**src/rtl/serial_tx_arbiter.sv**
```systemverilog
// rtl/serial_tx_arbiter.sv - round-robin byte arbiter with per-message lock driving an 8N1 serializer
module serial_tx_arbiter #(
  parameter int NREQ      = 4,
  parameter int OWNW      = 2,
  parameter int BAUD_DIV  = 434,
  parameter int STOP_BITS = 1,
  parameter int LOCK_TMO  = 65535
) (
  input  logic              clk100,
  input  logic              reset,
  input  logic [NREQ-1:0]   req_valid,
  input  logic [NREQ-1:0]   req_last,
  input  logic [8*NREQ-1:0] req_data,
  output logic [NREQ-1:0]   req_ack,
  output logic              tx,
  output logic              busy,
  output logic              locked,
  output logic [OWNW-1:0]   owner,
  output logic              frame_done
);

  typedef enum logic [1:0] {IDLE, START, DATA, STOP} state_t;

  localparam logic [15:0] BAUD_LAST = 16'(BAUD_DIV - 1);
  localparam logic [15:0] TMO_LAST  = 16'((LOCK_TMO == 0) ? 0 : LOCK_TMO - 1);
  localparam logic [2:0]  STOP_LAST = 3'(STOP_BITS - 1);

  state_t          state, state_n;
  logic [15:0]     baud_cnt, baud_cnt_n;
  logic [15:0]     idle_cnt, idle_cnt_n;
  logic [2:0]      bit_idx, bit_idx_n;
  logic [7:0]      shift_reg, shift_n;
  logic [OWNW-1:0] rr_ptr, rr_n, owner_n;
  logic [OWNW-1:0] scan_idx, scan_win, win;
  logic            scan_found, grant, baud_wrap;
  logic            locked_n, tx_n, busy_n, done_n;
  logic [NREQ-1:0] ack_n;

  // First valid requester at or after rr_ptr, wrapping modulo NREQ.
  always_comb begin
    scan_found = 1'b0;
    scan_win   = rr_ptr;
    scan_idx   = rr_ptr;
    for (int i = 0; i < NREQ; i++) begin
      scan_idx = rr_ptr + OWNW'(i);
      if (!scan_found && req_valid[scan_idx]) begin
        scan_found = 1'b1;
        scan_win   = scan_idx;
      end
    end
  end

  assign baud_wrap = (baud_cnt == BAUD_LAST);

  always_comb begin
    state_n    = state;
    baud_cnt_n = baud_cnt;
    idle_cnt_n = idle_cnt;
    bit_idx_n  = bit_idx;
    shift_n    = shift_reg;
    rr_n       = rr_ptr;
    owner_n    = owner;
    locked_n   = locked;
    ack_n      = '0;
    tx_n       = 1'b1;
    busy_n     = 1'b0;
    done_n     = 1'b0;
    grant      = 1'b0;
    win        = scan_win;

    case (state)
      IDLE: begin
        if (locked) begin
          win = owner;
          if (req_valid[owner]) begin
            grant = 1'b1;
          end else if (LOCK_TMO != 0) begin
            if (idle_cnt == TMO_LAST) begin
              locked_n   = 1'b0;
              idle_cnt_n = '0;
            end else begin
              idle_cnt_n = idle_cnt + 16'd1;
            end
          end
        end else begin
          grant = scan_found;
        end
        if (grant) begin
          ack_n      = NREQ'(1) << win;
          shift_n    = req_data[win*8 +: 8];
          owner_n    = win;
          locked_n   = ~req_last[win];
          rr_n       = win + OWNW'(1);
          idle_cnt_n = '0;
          baud_cnt_n = '0;
          state_n    = START;
        end
      end
      START: begin
        tx_n   = 1'b0;
        busy_n = 1'b1;
        baud_cnt_n = baud_wrap ? 16'd0 : baud_cnt + 16'd1;
        if (baud_wrap) begin
          bit_idx_n = '0;
          state_n   = DATA;
        end
      end
      DATA: begin
        tx_n   = shift_reg[0];
        busy_n = 1'b1;
        baud_cnt_n = baud_wrap ? 16'd0 : baud_cnt + 16'd1;
        if (baud_wrap) begin
          shift_n = shift_reg >> 1;
          if (bit_idx == 3'd7) begin
            bit_idx_n = '0;
            state_n   = STOP;
          end else begin
            bit_idx_n = bit_idx + 3'd1;
          end
        end
      end
      STOP: begin
        busy_n = 1'b1;
        baud_cnt_n = baud_wrap ? 16'd0 : baud_cnt + 16'd1;
        if (baud_wrap) begin
          if (bit_idx == STOP_LAST) begin
            bit_idx_n = '0;
            done_n    = 1'b1;
            state_n   = IDLE;
          end else begin
            bit_idx_n = bit_idx + 3'd1;
          end
        end
      end
      default: state_n = IDLE;
    endcase
  end

  // Line outputs trail the state by one cycle so tx, busy and frame_done come straight from flops.
  always_ff @(posedge clk100 or posedge reset) begin
    if (reset) begin
      state      <= IDLE;
      baud_cnt   <= '0;
      idle_cnt   <= '0;
      bit_idx    <= '0;
      shift_reg  <= '0;
      rr_ptr     <= '0;
      owner      <= '0;
      locked     <= 1'b0;
      req_ack    <= '0;
      tx         <= 1'b1;
      busy       <= 1'b0;
      frame_done <= 1'b0;
    end else begin
      state      <= state_n;
      baud_cnt   <= baud_cnt_n;
      idle_cnt   <= idle_cnt_n;
      bit_idx    <= bit_idx_n;
      shift_reg  <= shift_n;
      rr_ptr     <= rr_n;
      owner      <= owner_n;
      locked     <= locked_n;
      req_ack    <= ack_n;
      tx         <= tx_n;
      busy       <= busy_n;
      frame_done <= done_n;
    end
  end

endmodule

```
**config.mk**
```make
export PLATFORM = ihp-sg13g2
export DESIGN_NAME = serial_tx_arbiter
export DESIGN_NICKNAME = d
export VERILOG_FILES = /design/src/rtl/serial_tx_arbiter.sv
export SDC_FILE = /design/constraint.sdc
export NUM_CORES = 1
export LEC_CHECK = 0
export BUFFER_PORTS_ARGS = -buffer_cell sg13g2_buf_2
export CAP_MARGIN = 10
export CORE_AREA = 20 20 126 129
export DETAILED_ROUTE_END_ITERATION = 8
export DIE_AREA = 0 0 146 149
export GPL_TIMING_DRIVEN = 0
export PLACE_DENSITY = 0.76
export REMOVE_ABC_BUFFERS = 1
export SETUP_SLACK_MARGIN = 0.15
export SLEW_MARGIN = 10
export SYNTH_ARGS = -nofsm -noshare
export SYNTH_HDL_FRONTEND = slang
export SYNTH_SLANG_ARGS = --single-unit
```
**constraint.sdc**
```tcl
create_clock -name clk100 -period 2 [get_ports clk100]
set_clock_uncertainty 0.2 [all_clocks]
set_input_delay 0.2 -clock clk100 [delete_from_list [all_inputs] [get_ports clk100]]
set_output_delay 0.2 -clock clk100 [all_outputs]
set_load 0.01 [all_outputs]
```
==> Yosys cells after proc, flatten, opt, wreduce, memory -nomap -nowiden <==
Index checks and enable logic that the tools add are counted.
{ "word_totals": {"register_bits": 57, "word_cells": 116, "inputBits": 42, "output_inout_bits": 10} }
{ "op_classes": {"n_bitwise": 1, "shifts": 2, "order_cmp": 6, "n_eq_ne": 13, "reduce_logical": 17, "n_mux": 58, "add_sub_neg": 7} }
{ "ops": {"columns": ["cell", "n"], "rows": [
  ["$mux W16", 6],
  ["$add A16 B1 Y16 const B", 2],
  ["$pmux W16 S2", 1],
  ["$shiftx A32 B6 Y8", 1],
  ["$mux W2", 11],
  ["$mux W1", 21],
  ["$lt A2 B3 Y1 const B", 6],
  ["$eq A16 B16 Y1 const B", 1],
  ["$eq A16 B9 Y1 const B", 1],
  ["$mux W8", 2],
  ["$pmux W8 S2", 1],
  ["$mux W3", 5],
  ["$bmux W1 S2", 6],
  ["$ne A2 B2 Y1 const B", 6],
  ["$pmux W3 S3", 1],
  ["$mux W4", 2],
  ["$pmux W2 S4", 1],
  ["$reduce_and A3 Y1", 2],
  ["$reduce_and A6 Y1", 1],
  ["$add A2 B1 Y2 const B", 2],
  ["$add A2 B2 Y2 const B", 2],
  ["$eq A2 B2 Y1 const B", 2],
  ["$reduce_and A4 Y1", 1],
  ["$reduce_bool A2 Y1", 2],
  ["14 further kinds", 18]
]} }

==> Logic depth before layout (Yosys ltp) <==
Gate-level depths: netlist (run 1).
{ "depth": {"ltp_word": 18, "depth_mapped": 10, "depth_no_buf": 7} }

==> Worst setup path after synthesis (run 1) <==
Ideal clock, no wire load.
{ "synth_path": {"path_type": "register to register", "start": "register locked", "end": "register shift_reg[0]", "required_time_ns": 1.678, "setup_time_ns": 0.122, "arrival_ns": 1.246, "path_stages_with_launch": 10, "path_slack_ns": 0.433, "path_cell_list": "dfrbpq_1 > inv_1 > o21ai_1 > nor3_1 > a221oi_1 > buf_2 > buf_8 > mux4_1 > mux2_1 > mux2_1"} }
{ "synth_between": {"elab_chain_cells": 5, "elab_cells_between_ends": 9, "classes_between": "1 x eq/ne; 1 x shift; 6 x mux; 1 x reduce/logical"} }
{ "synth_rtl": {"columns": ["element", "line", "rtl"], "rows": [
  ["start, declared", "17", "output logic locked,"],
  ["start signal, assigned", "162", "locked <= locked_n;"],
  ["$mux W2", "73", "if (locked) begin"],
  ["$mux W2", "71", "case (state)"],
  ["$shiftx A32 B6 Y8", "90", "shift_n = req_data[win*8 +: 8];"],
  ["$mux W8", "88", "if (grant) begin"],
  ["$pmux W8 S2", "71", null],
  ["end signal, assigned", "159", "shift_reg <= shift_n;"],
  ["end, declared", "32", "logic [7:0] shift_reg, shift_n;"]
]} }
Several ways; a longest one is shown, not always the timed one. The select of a mux whose other input is x is not followed.
A chain may end at the register's enable or synchronous reset.

==> Worst setup path in the final report (run 1) <==
{ "layout_path": {"start": "register rr_ptr[1]", "end": "register baud_cnt[2]"} }
{ "layout_between": {"elab_chain_cells": 15, "elab_cells_between_ends": 24, "classes_between": "3 x add/sub; 1 x eq/ne; 14 x mux; 6 x reduce/logical"} }
{ "layout_rtl": {"columns": ["element", "line", "rtl"], "rows": [
  ["start, declared", "33", "logic [OWNW-1:0] rr_ptr, rr_n, owner_n;"],
  ["start signal, assigned", "160", "rr_ptr <= rr_n;"],
  ["branches (longest 11 deep; another with $add A2 B1 Y2)", null, null],
  ["$mux W1 (*)", "46", "if (!scan_found && req_valid[scan_idx]) begin"],
  ["$mux W1 (*)", "73", null],
  ["$mux W1 (*)", "71", null],
  ["$ne A2 B2 Y1 (no source line) (*)", null, null],
  ["end signal, assigned", "156", "baud_cnt <= baud_cnt_n;"],
  ["end, declared", "29", "logic [15:0] baud_cnt, baud_cnt_n;"]
]} }
Mark *: on every way between the ends. The select of a mux whose other input is x is not followed.

==> results.txt, run 1 <==
----------------------------------------------------
[STA]
  Setup total negative slack ... 0 ns
  Actual transition at the worst max-transition pin ... 0.280 ns
  Unrepaired setup endpoints after global routing ... yes
  Worst rel slew slack ... 0.888
  Number of hold-slack violations in the final timing report ... 0
  Smallest setup slack after layout ... approximately 0.25 ns
  Minimum period implied by the final worst setup slack ... 1.75 ns
  Number of pins with negative max-slew slack in the final report ... 0
  Final cycle utilization of the critical path ... 0.874
  Highest achievable clock rate ... 572 MHz
  Number of max-fanout violations in the final report ... 1
  Total setup violations reported at the end of the flow ... 0
  Final hold slack ... 0.0155 ns

[Routing]
  Number of detailed-routing iterations run before antenna repair ... 4
  Count of antenna-violating nets left after detailed routing ... 0
  DR WL/cell ... ~24 µm
  Post-detailed-routing wire length ... 10.7 mm
  Per-cell via count in the routed design ... between 6 and 7
  Drt initial violations ... 140
  Remaining design rule violation count ... 0
  Vias post-DR ... roughly 2700

[CTS]
  Clock tree from TritonCTS ... built
  Number of buffers between clock root and the deepest sink ... 2
  Sink Count ... 57
  Worst-Skew Late Latency ... roughly 0.34 ns
  Library cell used as clock root buffer ... buf_4
  Number of levels the H-tree was split into ... 4
  Number of buffers created by CTS ... 17
  CTS clock-pin slew for the worst setup and hold paths ... around 0.030 ns

[Global routing]
  Number of global-route vias before repair ... roughly 2700
  Initial antenna violation count ... 0
  Global-route wire length before repair ... between 15 and 20 mm
  Total global routing track utilization ... 0.0698
  Global route total overflow ... 0
  Largest net degree at the start of global routing ... 17

[Critical path]
  Kind of critical path ... reg2reg
  Worst setup startpoint ... rr_ptr[1]
  Critical-path cell list ... buf_4, mux2_1, nor4_2, nor3_2, o21ai_1, buf_2, and2_1, buf_2, o21ai_1, o21ai_1
  Signal arrival time at the worst endpoint ... about 1.7 ns
  Critical Path Start Type ... register
  Cell count along the critical path ... 10
  Crit path max fanout ... 8
  Endpoint of the most critical setup path ... baud_cnt[2]
  Crit end category ... register
  Data required time at the worst endpoint ... 2.00 ns
  Family of cells with the greatest summed delay on the critical path ... buffers and inverters
  Stage delay of the slowest cell on the critical path ... around 0.22 ns
  Slowest cell on the critical path ... dfrbpq_1
  Reg2Reg Capture Point ... baud_cnt[2]
  Beginning of the worst register-to-register path ... rr_ptr[1]
  Cell repeated most along the worst path ... o21ai_1
  WP buf/inv ... 3
  Setup slack, reg-to-reg ... roughly 0.25 ns
  Count of cells along the worst register-to-register path ... 10

[Status]
  Failing checks ... max-fanout violations
  Outcome ... complete, but fails checks

[Place]
  Area of placed instances ... 6350 µm²
  Worst Setup Slack post-DPL ... -0.250 ns
  Final weighted congestion in routability-driven placement ... between 0.5 and 0.6
  Placed Instances ... a little over 400
  Detailed placer's ending HPWL ... between 8 and 9 mm
  Number of port buffers ... 51

[Floorplan]
  Placeable core area ... approximately 11000 µm²
  DIE AREA ... approximately 22000 µm²
  Number of top-level pins ... 52
  Effective utilization at floorplan ... 0.524
  Die Width ... between 100 and 150 µm
  Number of cell rows ... 28
  Number of well taps ... 0
  Die height ... 149 µm

[Cells and area]
  Count of inserted antenna diode cells ... 0
  Net count of the finished layout ... about 480
  Fillers ... 572
  Post-route cell area ... approximately 7000 µm²
  Final core utilization ... 0.625
  Area delta synth->final ... 19.3%
  Finished Layout Cells ... around 440
  Share of final-layout standard cells stronger than drive strength 1 ... 0.196

[Power and ir drop]
  Ratio of total power to cell area ... 369 nW/µm²
  Leakage Power ... between 300 and 400 nW
  Maximum VDD drop ... ~3.1 mV
  Overall power ... ~2.6 mW

[Synthesis]
  Part of the Yosys area used for sequential elements ... 0.477
  Netlist cell types ... 31
  Number of storage elements in the synthesis netlist ... between 50 and 60
  Total number of yosys warnings ... 1
  Synthesized area per cell ... 17.3 µm²
  Gate count of the mapped netlist ... roughly 340
  Post-synthesis cell area ... 5850 µm²

[Flow run]
  Number of maximum-capacitance constraint violations ... 0

[Worst hold path]
  Class of the most critical hold timing path ... in2reg

----------------------------------------------------
## tightest hold or removal path: stages
cell and delay [ns]:
buf_2 0.06, mux4_1 0.17, nand2_1 0.04, o21ai_1 0.04
## routing by layer
metal	vias up	wire length [µm]	GRT usage	part of all wire
Metal5	-	0	0	0
Metal4	0	261	0	0.024
Metal3	64	4680	0.105	0.44
Metal2	1227	5810	0.185	0.54
Metal1	1434	-	-	-
## cell families after synthesis
family          Yosys count  synth area share
simple gates            142             0.212
compound gates           57            0.0943
flops                    57             0.477
buf+inv                  38            0.0518
mux                      29             0.127
xor+xnor                 15            0.0372
## cells in the mapped netlist
library cell  instances  area [µm²]
or4_1                 1        14.5
or2_1                 8        72.6
mux2_1               18         327
a221oi_1              2        29.0
xnor2_1              15         218
buf_8                 3        70.8
nand3b_1              1        12.7
nor3_1               11        99.8
or3_1                 1        12.7
nand4_1               7        76.2
nor2b_1               2        18.1
inv_1                23         125
nor2_1               46         334
nand3_1              13         118
mux4_1               11         419
nor4_1                9        98.0
and2_1                6        54.4
nand2_1              22         160
a21oi_2               1        14.5
o21ai_1              39         354
nand2b_1             11        99.8
a22oi_1               2        21.7
a21oi_1               9        81.6
a21o_1                4        50.8
nor4_2                2        43.5
buf_2                 3        27.2
nand2_2               1        10.9
buf_4                 2        29.0
dfrbpq_1             57        2790
nor3_2                1        16.3
buf_1                 7        50.8
## how the worst min path moves through the flow
stage | start | depth (start not counted) | slack, ns | end
6_report | req_data[23] | 4 | 0.02 | shift_reg[7]
5_1_grt | req_data[23] | 4 | 0.01 | shift_reg[7]
4_1_cts | req_data[23] | 4 | 0.004 | shift_reg[7]
3_3_place_gp | shift_reg[0] | 1 | 0.07 | tx
2_1_floorplan | shift_reg[0] | 1 | 0.06 | tx
3_5_place_dp | shift_reg[0] | 1 | 0.07 | tx
## cell usage in the layout (no fill, tap or decap)
cell type / synthesis / routed
buf_2: 3 / 58
dfrbpq_1: 57 / 57
nor2_1: 46 / 45
o21ai_1: 39 / 39
inv_1: 23 / 30
buf_1: 7 / 25
nand2_1: 22 / 22
mux2_1: 18 / 18
buf_8: 3 / 18
xnor2_1: 15 / 15
nand3_1: 13 / 13
mux4_1: 11 / 11
nand2b_1: 11 / 11
nor3_1: 11 / 10
nor4_1: 9 / 9
a21oi_1: 9 / 9
or2_1: 8 / 8
nand4_1: 7 / 7
and2_1: 6 / 6
dlygate4sd3_1: 0 / 5
a21o_1: 4 / 4
buf_4: 2 / 3
nor4_2: 2 / 2
nor3_2: 1 / 2
nor2b_1: 2 / 2
a221oi_1: 2 / 2
a22oi_1: 2 / 2
nand2_2: 1 / 1
nor2_2: 0 / 1
or4_1: 1 / 1
a21oi_2: 1 / 1
nand3b_1: 1 / 1
or3_1: 1 / 1
## power breakdown
group	total, mW	internal [mW]	switching, mW
clock network	0.955	0.612	0.342
logic	0.111	0.0612	0.0498
registers	1.51	1.51	0.00378
total	2.58	2.18	0.396
## area by class of cell
cell class	instances	area [µm²]	share of cell area
clock buffers	17	392	0.0561
clock inverters	7	38.1	0.00546
inverters	23	125	0.0179
multi-input cells	243	2770	0.396
flip-flops and latches	57	2790	0.400
repair buffers	92	865	0.124
## what timing repair did
| item | CTS | global route |
|---|---|---|
| hold buffers | 5 | 0 |
| hold endpoints to repair | 2 | 0 |
| setup endpoints to repair | 16 | 29 |
| pin swaps | 1 | 4 |
| gates resized for setup | 6 | 8 |
| setup buffers | 1 | 6 |
Power figures use the tool's default switching activity.
==> run 2, diff against run 1 <==
--- a/config.mk
+++ b/config.mk
@@ -6,10 +6,10 @@
 export NUM_CORES = 1
 export LEC_CHECK = 0
 export BUFFER_PORTS_ARGS = -buffer_cell sg13g2_buf_2
-export CAP_MARGIN = 10
-export CORE_AREA = 20 20 126 129
+export CAP_MARGIN = 20
+export CORE_AREA = 20 20 128 131
 export DETAILED_ROUTE_END_ITERATION = 8
-export DIE_AREA = 0 0 146 149
+export DIE_AREA = 0 0 148 151
 export GPL_TIMING_DRIVEN = 0
 export PLACE_DENSITY = 0.76
 export REMOVE_ABC_BUFFERS = 1
==> constraint.sdc (replaced) <==
create_clock -name clk100 -period 1.5 [get_ports clk100]
set_clock_uncertainty 0.2 [all_clocks]
set_input_delay 0.15 -clock clk100 [delete_from_list [all_inputs] [get_ports clk100]]
set_output_delay 0.15 -clock clk100 [all_outputs]
set_load 0.01 [all_outputs]
==> run 2 against run 1 <==
  * The flow finishes with violations (max-fanout violations, negative setup slack)
  * Combinational power is 44% higher
  * Fmax increased by 5.4%
  * First-iteration DRC count up 5.0%
  * Register-to-register slack worse by 0.41 ns
  * Power is 34% higher
  * Sequential cell count unchanged
  * Final cell count increased by 7.7%
  * Sequential power up 34%
  * Count of clock-buffer cells in the layout unchanged
  * Global-route usage grew 0.34 points
  * Critical path type unchanged
==> results.txt, run 2 (synthesis results as in run 1) <==
----------------------------------------------------
[Status]
  Outcome ... complete, but fails checks
  Failing checks ... max-fanout violations, negative setup slack

[Cells and area]
  Fillers ... between 500 and 600
  Top library cells by usage in the layout, fill and taps aside ... 58 x buf_2, 47 x buf_1, 43 x dfrbpq_1
  Share of final-layout standard cells stronger than drive strength 1 ... 0.307
  Area delta synth->final ... 29.9%
  Count of inserted antenna diode cells ... 0
  Final core utilization ... 0.668
  Net count of the finished layout ... 510
  Leading cell type in the layout, fill and taps excluded ... buf_2

[Floorplan]
  DIE AREA ... 22300 µm²
  Placeable core area ... about 11000 µm²
  Number of cell rows ... 28
  Number of well taps ... 0
  Number of top-level pins ... between 50 and 60
  Die height ... between 150 and 200 µm
  Effective utilization at floorplan ... 0.514
  Die Width ... around 150 µm

[Global routing]
  Global route total overflow ... 0
  Total global routing track utilization ... 0.0732
  Initial antenna violation count ... 0
  Largest net degree at the start of global routing ... 17
  Global-route wire length before repair ... 18.1 mm
  Number of global-route vias before repair ... 2822

[Routing]
  Remaining design rule violation count ... 0
  Vias post-DR ... ~3000
  Number of detailed-routing iterations run before antenna repair ... 4
  Drt initial violations ... approximately 150
  DR WL/cell ... 25.5 µm
  Post-detailed-routing wire length ... ~12 mm
  Count of antenna-violating nets left after detailed routing ... 0
  Per-cell via count in the routed design ... roughly 6.2

[Critical path]
  Count of cells along the worst register-to-register path ... 9
  Kind of critical path ... reg2reg
  Crit end category ... register
  Setup slack, reg-to-reg ... -0.16 ns
  Crit path max fanout ... 8
  Critical Path Start Type ... register
  Data required time at the worst endpoint ... 1.51 ns
  Signal arrival time at the worst endpoint ... 1.67 ns

[Power and ir drop]
  Ratio of total power to cell area ... between 400 and 500 nW/µm²
  Relative contribution of the clock network to total power ... 0.369
  Reported net switching power ... 538 µW
  Gate power share ... 0.046
  Internal power ... around 2.9 mW
  Overall power ... ~3.5 mW
  Sequential group share of total power ... 0.584
  Leakage Power ... 296 nW
  Sw frac ... 0.156
  Maximum VDD drop ... between 7 and 8 mV

[CTS]
  Number of buffers created by CTS ... 17
  Number of levels the H-tree was split into ... 4
  Sink Count ... between 50 and 60
  Library cell used as clock root buffer ... buf_4
  CTS clock-pin slew for the worst setup and hold paths ... 0.03 ns
  Number of buffers between clock root and the deepest sink ... 2
  Clock tree from TritonCTS ... built
  Worst-Skew Late Latency ... about 0.33 ns

[STA]
  Setup total negative slack ... -2.99 ns
  Minimum period implied by the final worst setup slack ... 1.66 ns
  Number of max-fanout violations in the final report ... 1
  Final hold slack ... around 0.031 ns
  Unrepaired setup endpoints after global routing ... yes
  Actual transition at the worst max-transition pin ... about 0.25 ns
  Smallest setup slack after layout ... -0.158 ns
  Final cycle utilization of the critical path ... 1.11
  Highest achievable clock rate ... slightly above 600 MHz
  Number of hold-slack violations in the final timing report ... 0
  Worst rel slew slack ... 0.902
  Total setup violations reported at the end of the flow ... 34
  Number of pins with negative max-slew slack in the final report ... 0

[Flow run]
  Number of maximum-capacitance constraint violations ... 0

[Place]
  Worst Setup Slack post-DPL ... -0.521 ns
  Number of port buffers ... just over 50
  Final weighted congestion in routability-driven placement ... around 0.54
  Detailed placer's ending HPWL ... between 8 and 9 mm

[Worst hold path]
  Class of the most critical hold timing path ... in2async

----------------------------------------------------
run 2: cell types whose count changed in the layout (fill, tap and decap cells not counted), moves of 9 or more:
| cell | change |
|---|---|
| nor4_2 | +9 |
| dfrbpq_2 | +14 |
| buf_1 | +22 |
| dfrbpq_1 | -14 |
| nor4_1 | -9 |
| nor2_1 | -12 |
| nor2_2 | +12 |
run 2: area by class of cell:
type / count / area, µm² / share of cell area
clock inverters: 7 / 38.1 / 0.00501
repair buffers: 126 / 1250 / 0.164
clock buffers: 17 / 392 / 0.0516
flip-flops and latches: 57 / 2820 / 0.371
inverters: 23 / 127 / 0.0167
multi-input cells: 243 / 2980 / 0.392
run 2: power groups by stage:
stage / combinational [mW] / clock [mW] / sequential, mW
final: 0.160 / 1.28 / 2.02
after global routing: 0.172 / 1.36 / 2.02
after CTS: 0.152 / 1.30 / 2.02
after detailed placement: 0.136 / 0 / 2.03
after global placement: 0.124 / 0 / 2.04
after floorplan: 0.0729 / 0 / 2.03
run 2: final timing paths:
| kind | endpoint | start |
|---|---|---|
| min in group clk100 | shift_reg[1] | req_data[1] |
| setup / recovery | shift_reg[5] | rr_ptr[1] |
| hold reg to reg | tx | shift_reg[0] |
| hold / removal | idle_cnt[7] | reset |
| max in group asynchronous | baud_cnt[9] | reset |
| setup reg to reg | shift_reg[5] | rr_ptr[1] |
run 2: critical path, cell delays in order, from the launching register on:
cell and delay [ns]:
dfrbpq_2 0.20, buf_8 0.08, nand2b_1 0.08, a21oi_1 0.10
nor3_1 0.05, a221oi_1 0.13, buf_4 0.19, mux4_1 0.26
mux2_1 0.14, mux2_1 0.12
run 2: metal layers:
layer	track usage	wire [µm]	vias up
Metal3	0.100	4510	87
Metal2	0.207	7060	1327
Metal4	0	477	0
Metal1	-	-	1500
Metal5	0	0	-
run 2: repair_timing:
item                                   4_1_cts  5_1_grt
endpoints found under the hold margin        2        0
setup buffers                               12       28
hold buffers                                 8        0
pin swaps                                   14       31
setup endpoints to repair                   55       54
gates resized for setup                     56       30
run 2: stage by stage:
step | area (µm²) | cells
final | 7600 | 473
after detailed placement | 6330 | 401
after CTS | 7240 | 445
after global routing | 7600 | 473
after floorplan | 5670 | 323
after global placement | 6140 | 374
==> run 3, diff against run 2 <==
--- a/config.mk
+++ b/config.mk
@@ -7,11 +7,13 @@
 export LEC_CHECK = 0
 export BUFFER_PORTS_ARGS = -buffer_cell sg13g2_buf_2
 export CAP_MARGIN = 20
-export CORE_AREA = 20 20 128 131
+export CELL_PAD_IN_SITES_DETAIL_PLACEMENT = 0
+export CELL_PAD_IN_SITES_GLOBAL_PLACEMENT = 1
+export CORE_AREA = 20 20 140 143
 export DETAILED_ROUTE_END_ITERATION = 8
-export DIE_AREA = 0 0 148 151
+export DIE_AREA = 0 0 160 163
 export GPL_TIMING_DRIVEN = 0
-export PLACE_DENSITY = 0.76
+export PLACE_DENSITY_LB_ADDON = 0.1
 export REMOVE_ABC_BUFFERS = 1
 export SETUP_SLACK_MARGIN = 0.15
 export SLEW_MARGIN = 10
==> run 3 against run 2 <==
  * The run still ends with max-fanout violations, negative setup slack unresolved
  * Critical path depth grew 1
  * Die area is 17% higher
  * Routed wire length is 1.8% higher
  * Core utilization decreased by 11 points
  * Sequential cell count stayed put
  * Largest power group unchanged
==> results.txt, run 3 (synthesis results as in run 1) <==
----------------------------------------------------
[Global routing]
  Total global routing track utilization ... 0.0650
  Global-route wire length before repair ... approximately 19 mm
  Initial antenna violation count ... 0
  Global route total overflow ... 0
  Largest net degree at the start of global routing ... 17
  Number of global-route vias before repair ... around 2900

[STA]
  Total setup violations reported at the end of the flow ... between 40 and 50
  Number of pins with negative max-slew slack in the final report ... 0
  Number of max-fanout violations in the final report ... 1
  Final cycle utilization of the critical path ... 1.14
  Unrepaired setup endpoints after global routing ... yes
  Highest achievable clock rate ... a little under 600 MHz
  Actual transition at the worst max-transition pin ... about 0.25 ns
  Smallest setup slack after layout ... -0.206 ns
  Worst rel slew slack ... 0.901
  Number of hold-slack violations in the final timing report ... 0
  Minimum period implied by the final worst setup slack ... around 1.7 ns

[Power and ir drop]
  Overall power ... about 3.5 mW
  Ratio of total power to cell area ... roughly 450 nW/µm²
  Leakage Power ... ~440 nW
  Maximum VDD drop ... about 7.9 mV

[Critical path]
  Crit path max fanout ... 3
  Setup slack, reg-to-reg ... -0.21 ns
  Signal arrival time at the worst endpoint ... approximately 1.7 ns
  Kind of critical path ... reg2reg
  Data required time at the worst endpoint ... 1.49 ns
  Crit end category ... register
  Critical Path Start Type ... register
  Beginning of the worst register-to-register path ... rr_ptr[1]
  Worst setup startpoint ... rr_ptr[1]

[Routing]
  DR WL/cell ... ~26 µm
  Count of antenna-violating nets left after detailed routing ... 0
  Post-detailed-routing wire length ... ~12 mm
  Remaining design rule violation count ... 0
  Per-cell via count in the routed design ... 5.89
  Vias post-DR ... ~2800
  Drt initial violations ... between 80 and 90
  Number of detailed-routing iterations run before antenna repair ... 5

[Worst hold path]
  Class of the most critical hold timing path ... in2reg
  Hold Path Origin ... req_data[12]

[CTS]
  Number of buffers created by CTS ... 17
  CTS clock-pin slew for the worst setup and hold paths ... 0.03 ns
  Sink Count ... 57
  Worst-Skew Late Latency ... 0.33 ns
  Clock tree from TritonCTS ... built
  Number of buffers between clock root and the deepest sink ... 2
  Number of levels the H-tree was split into ... 4
  Library cell used as clock root buffer ... buf_4

[Status]
  Failing checks ... max-fanout violations, negative setup slack
  Outcome ... complete, but fails checks

[Cells and area]
  Top library cells by usage in the layout, fill and taps aside ... 59 x buf_2, 47 x dfrbpq_1, 42 x buf_1
  Area delta synth->final ... 32.9%
  Share of final-layout standard cells stronger than drive strength 1 ... 0.301
  Net count of the finished layout ... between 500 and 600
  Count of inserted antenna diode cells ... 0
  Leading cell type in the layout, fill and taps excluded ... buf_2
  Final core utilization ... 0.555

[Floorplan]
  Effective utilization at floorplan ... 0.418
  Die height ... 163 µm
  Number of well taps ... 0
  Number of top-level pins ... 52
  DIE AREA ... approximately 26000 µm²
  Number of cell rows ... 31
  Placeable core area ... 14000 µm²
  Die Width ... 160 µm

[Place]
  Detailed placer's ending HPWL ... 8.21 mm
  Final weighted congestion in routability-driven placement ... between 0.5 and 0.6
  Number of port buffers ... between 50 and 60

[Flow run]
  Number of maximum-capacitance constraint violations ... 0

----------------------------------------------------
-- run 3: routing by layer --
layer / up-vias / wire, µm / GRT usage
Metal1: 1513 / - / -
Metal2: 1259 / 6830 / 0.170
Metal3: 42 / 5180 / 0.0992
Metal4: 2 / 243 / 0
Metal5: - / 6 / 0
-- run 3: layout make-up --
class                      instances  area (µm²)
clock inverter                     7        38.1
fill                             780        6230
clock buffer                      17         392
sequential                        57        2810
timing repair buffer             131        1470
inverter                          23         127
multi-input combinational        243        2940
-- run 3: path summary, 6_finish.rpt --
kind | end | cells past startpoint
max in group asynchronous | idle_cnt[5] | 6
worst max register to register | baud_cnt[15] | 10
worst max-delay path | baud_cnt[15] | 10
worst min register to register | shift_reg[7] | 2
worst min-delay path | shift_reg[4] | 4
min in group asynchronous | busy | 4
-- run 3: timing repair --
action / CTS / global route
hold buffers: 9 / 0
setup endpoints to repair: 55 / 71
endpoints found under the hold margin: 4 / 0
setup buffers: 39 / 5
gates resized for setup: 75 / 21
pin swaps: 36 / 13
-- run 3: worst max-delay path: stages, from the launching register on --
cell and delay, ns:
dfrbpq_2 0.20, buf_2 0.09, mux4_1 0.21, or2_1 0.12, o21ai_1 0.17, or2_1 0.16
buf_8 0.10, buf_16 0.07, buf_1 0.06, nand3_1 0.12, o21ai_1 0.08
-- run 3: where the power goes --
| part | switching (mW) | internal [mW] |
|---|---|---|
| clock network | 0.474 | 0.816 |
| logic | 0.0742 | 0.102 |
| registers | 0.00612 | 2.01 |
-- run 3: metrics by stage --
step,setup WS [ns],instances,area [µm²],hold slack (ns),TNS [ns]
6_report,-0.206,478,7770,0.0519,-5.68
3_3_place_gp,-1.29,374,6140,0.0803,-64.99
2_1_floorplan,-0.797,323,5670,0.0574,-14.05
5_1_grt,-0.285,478,7770,0.0367,-9.42
4_1_cts,-0.144,473,7620,0.0366,-4.40
3_5_place_dp,-0.743,401,6330,0.0915,-20.71
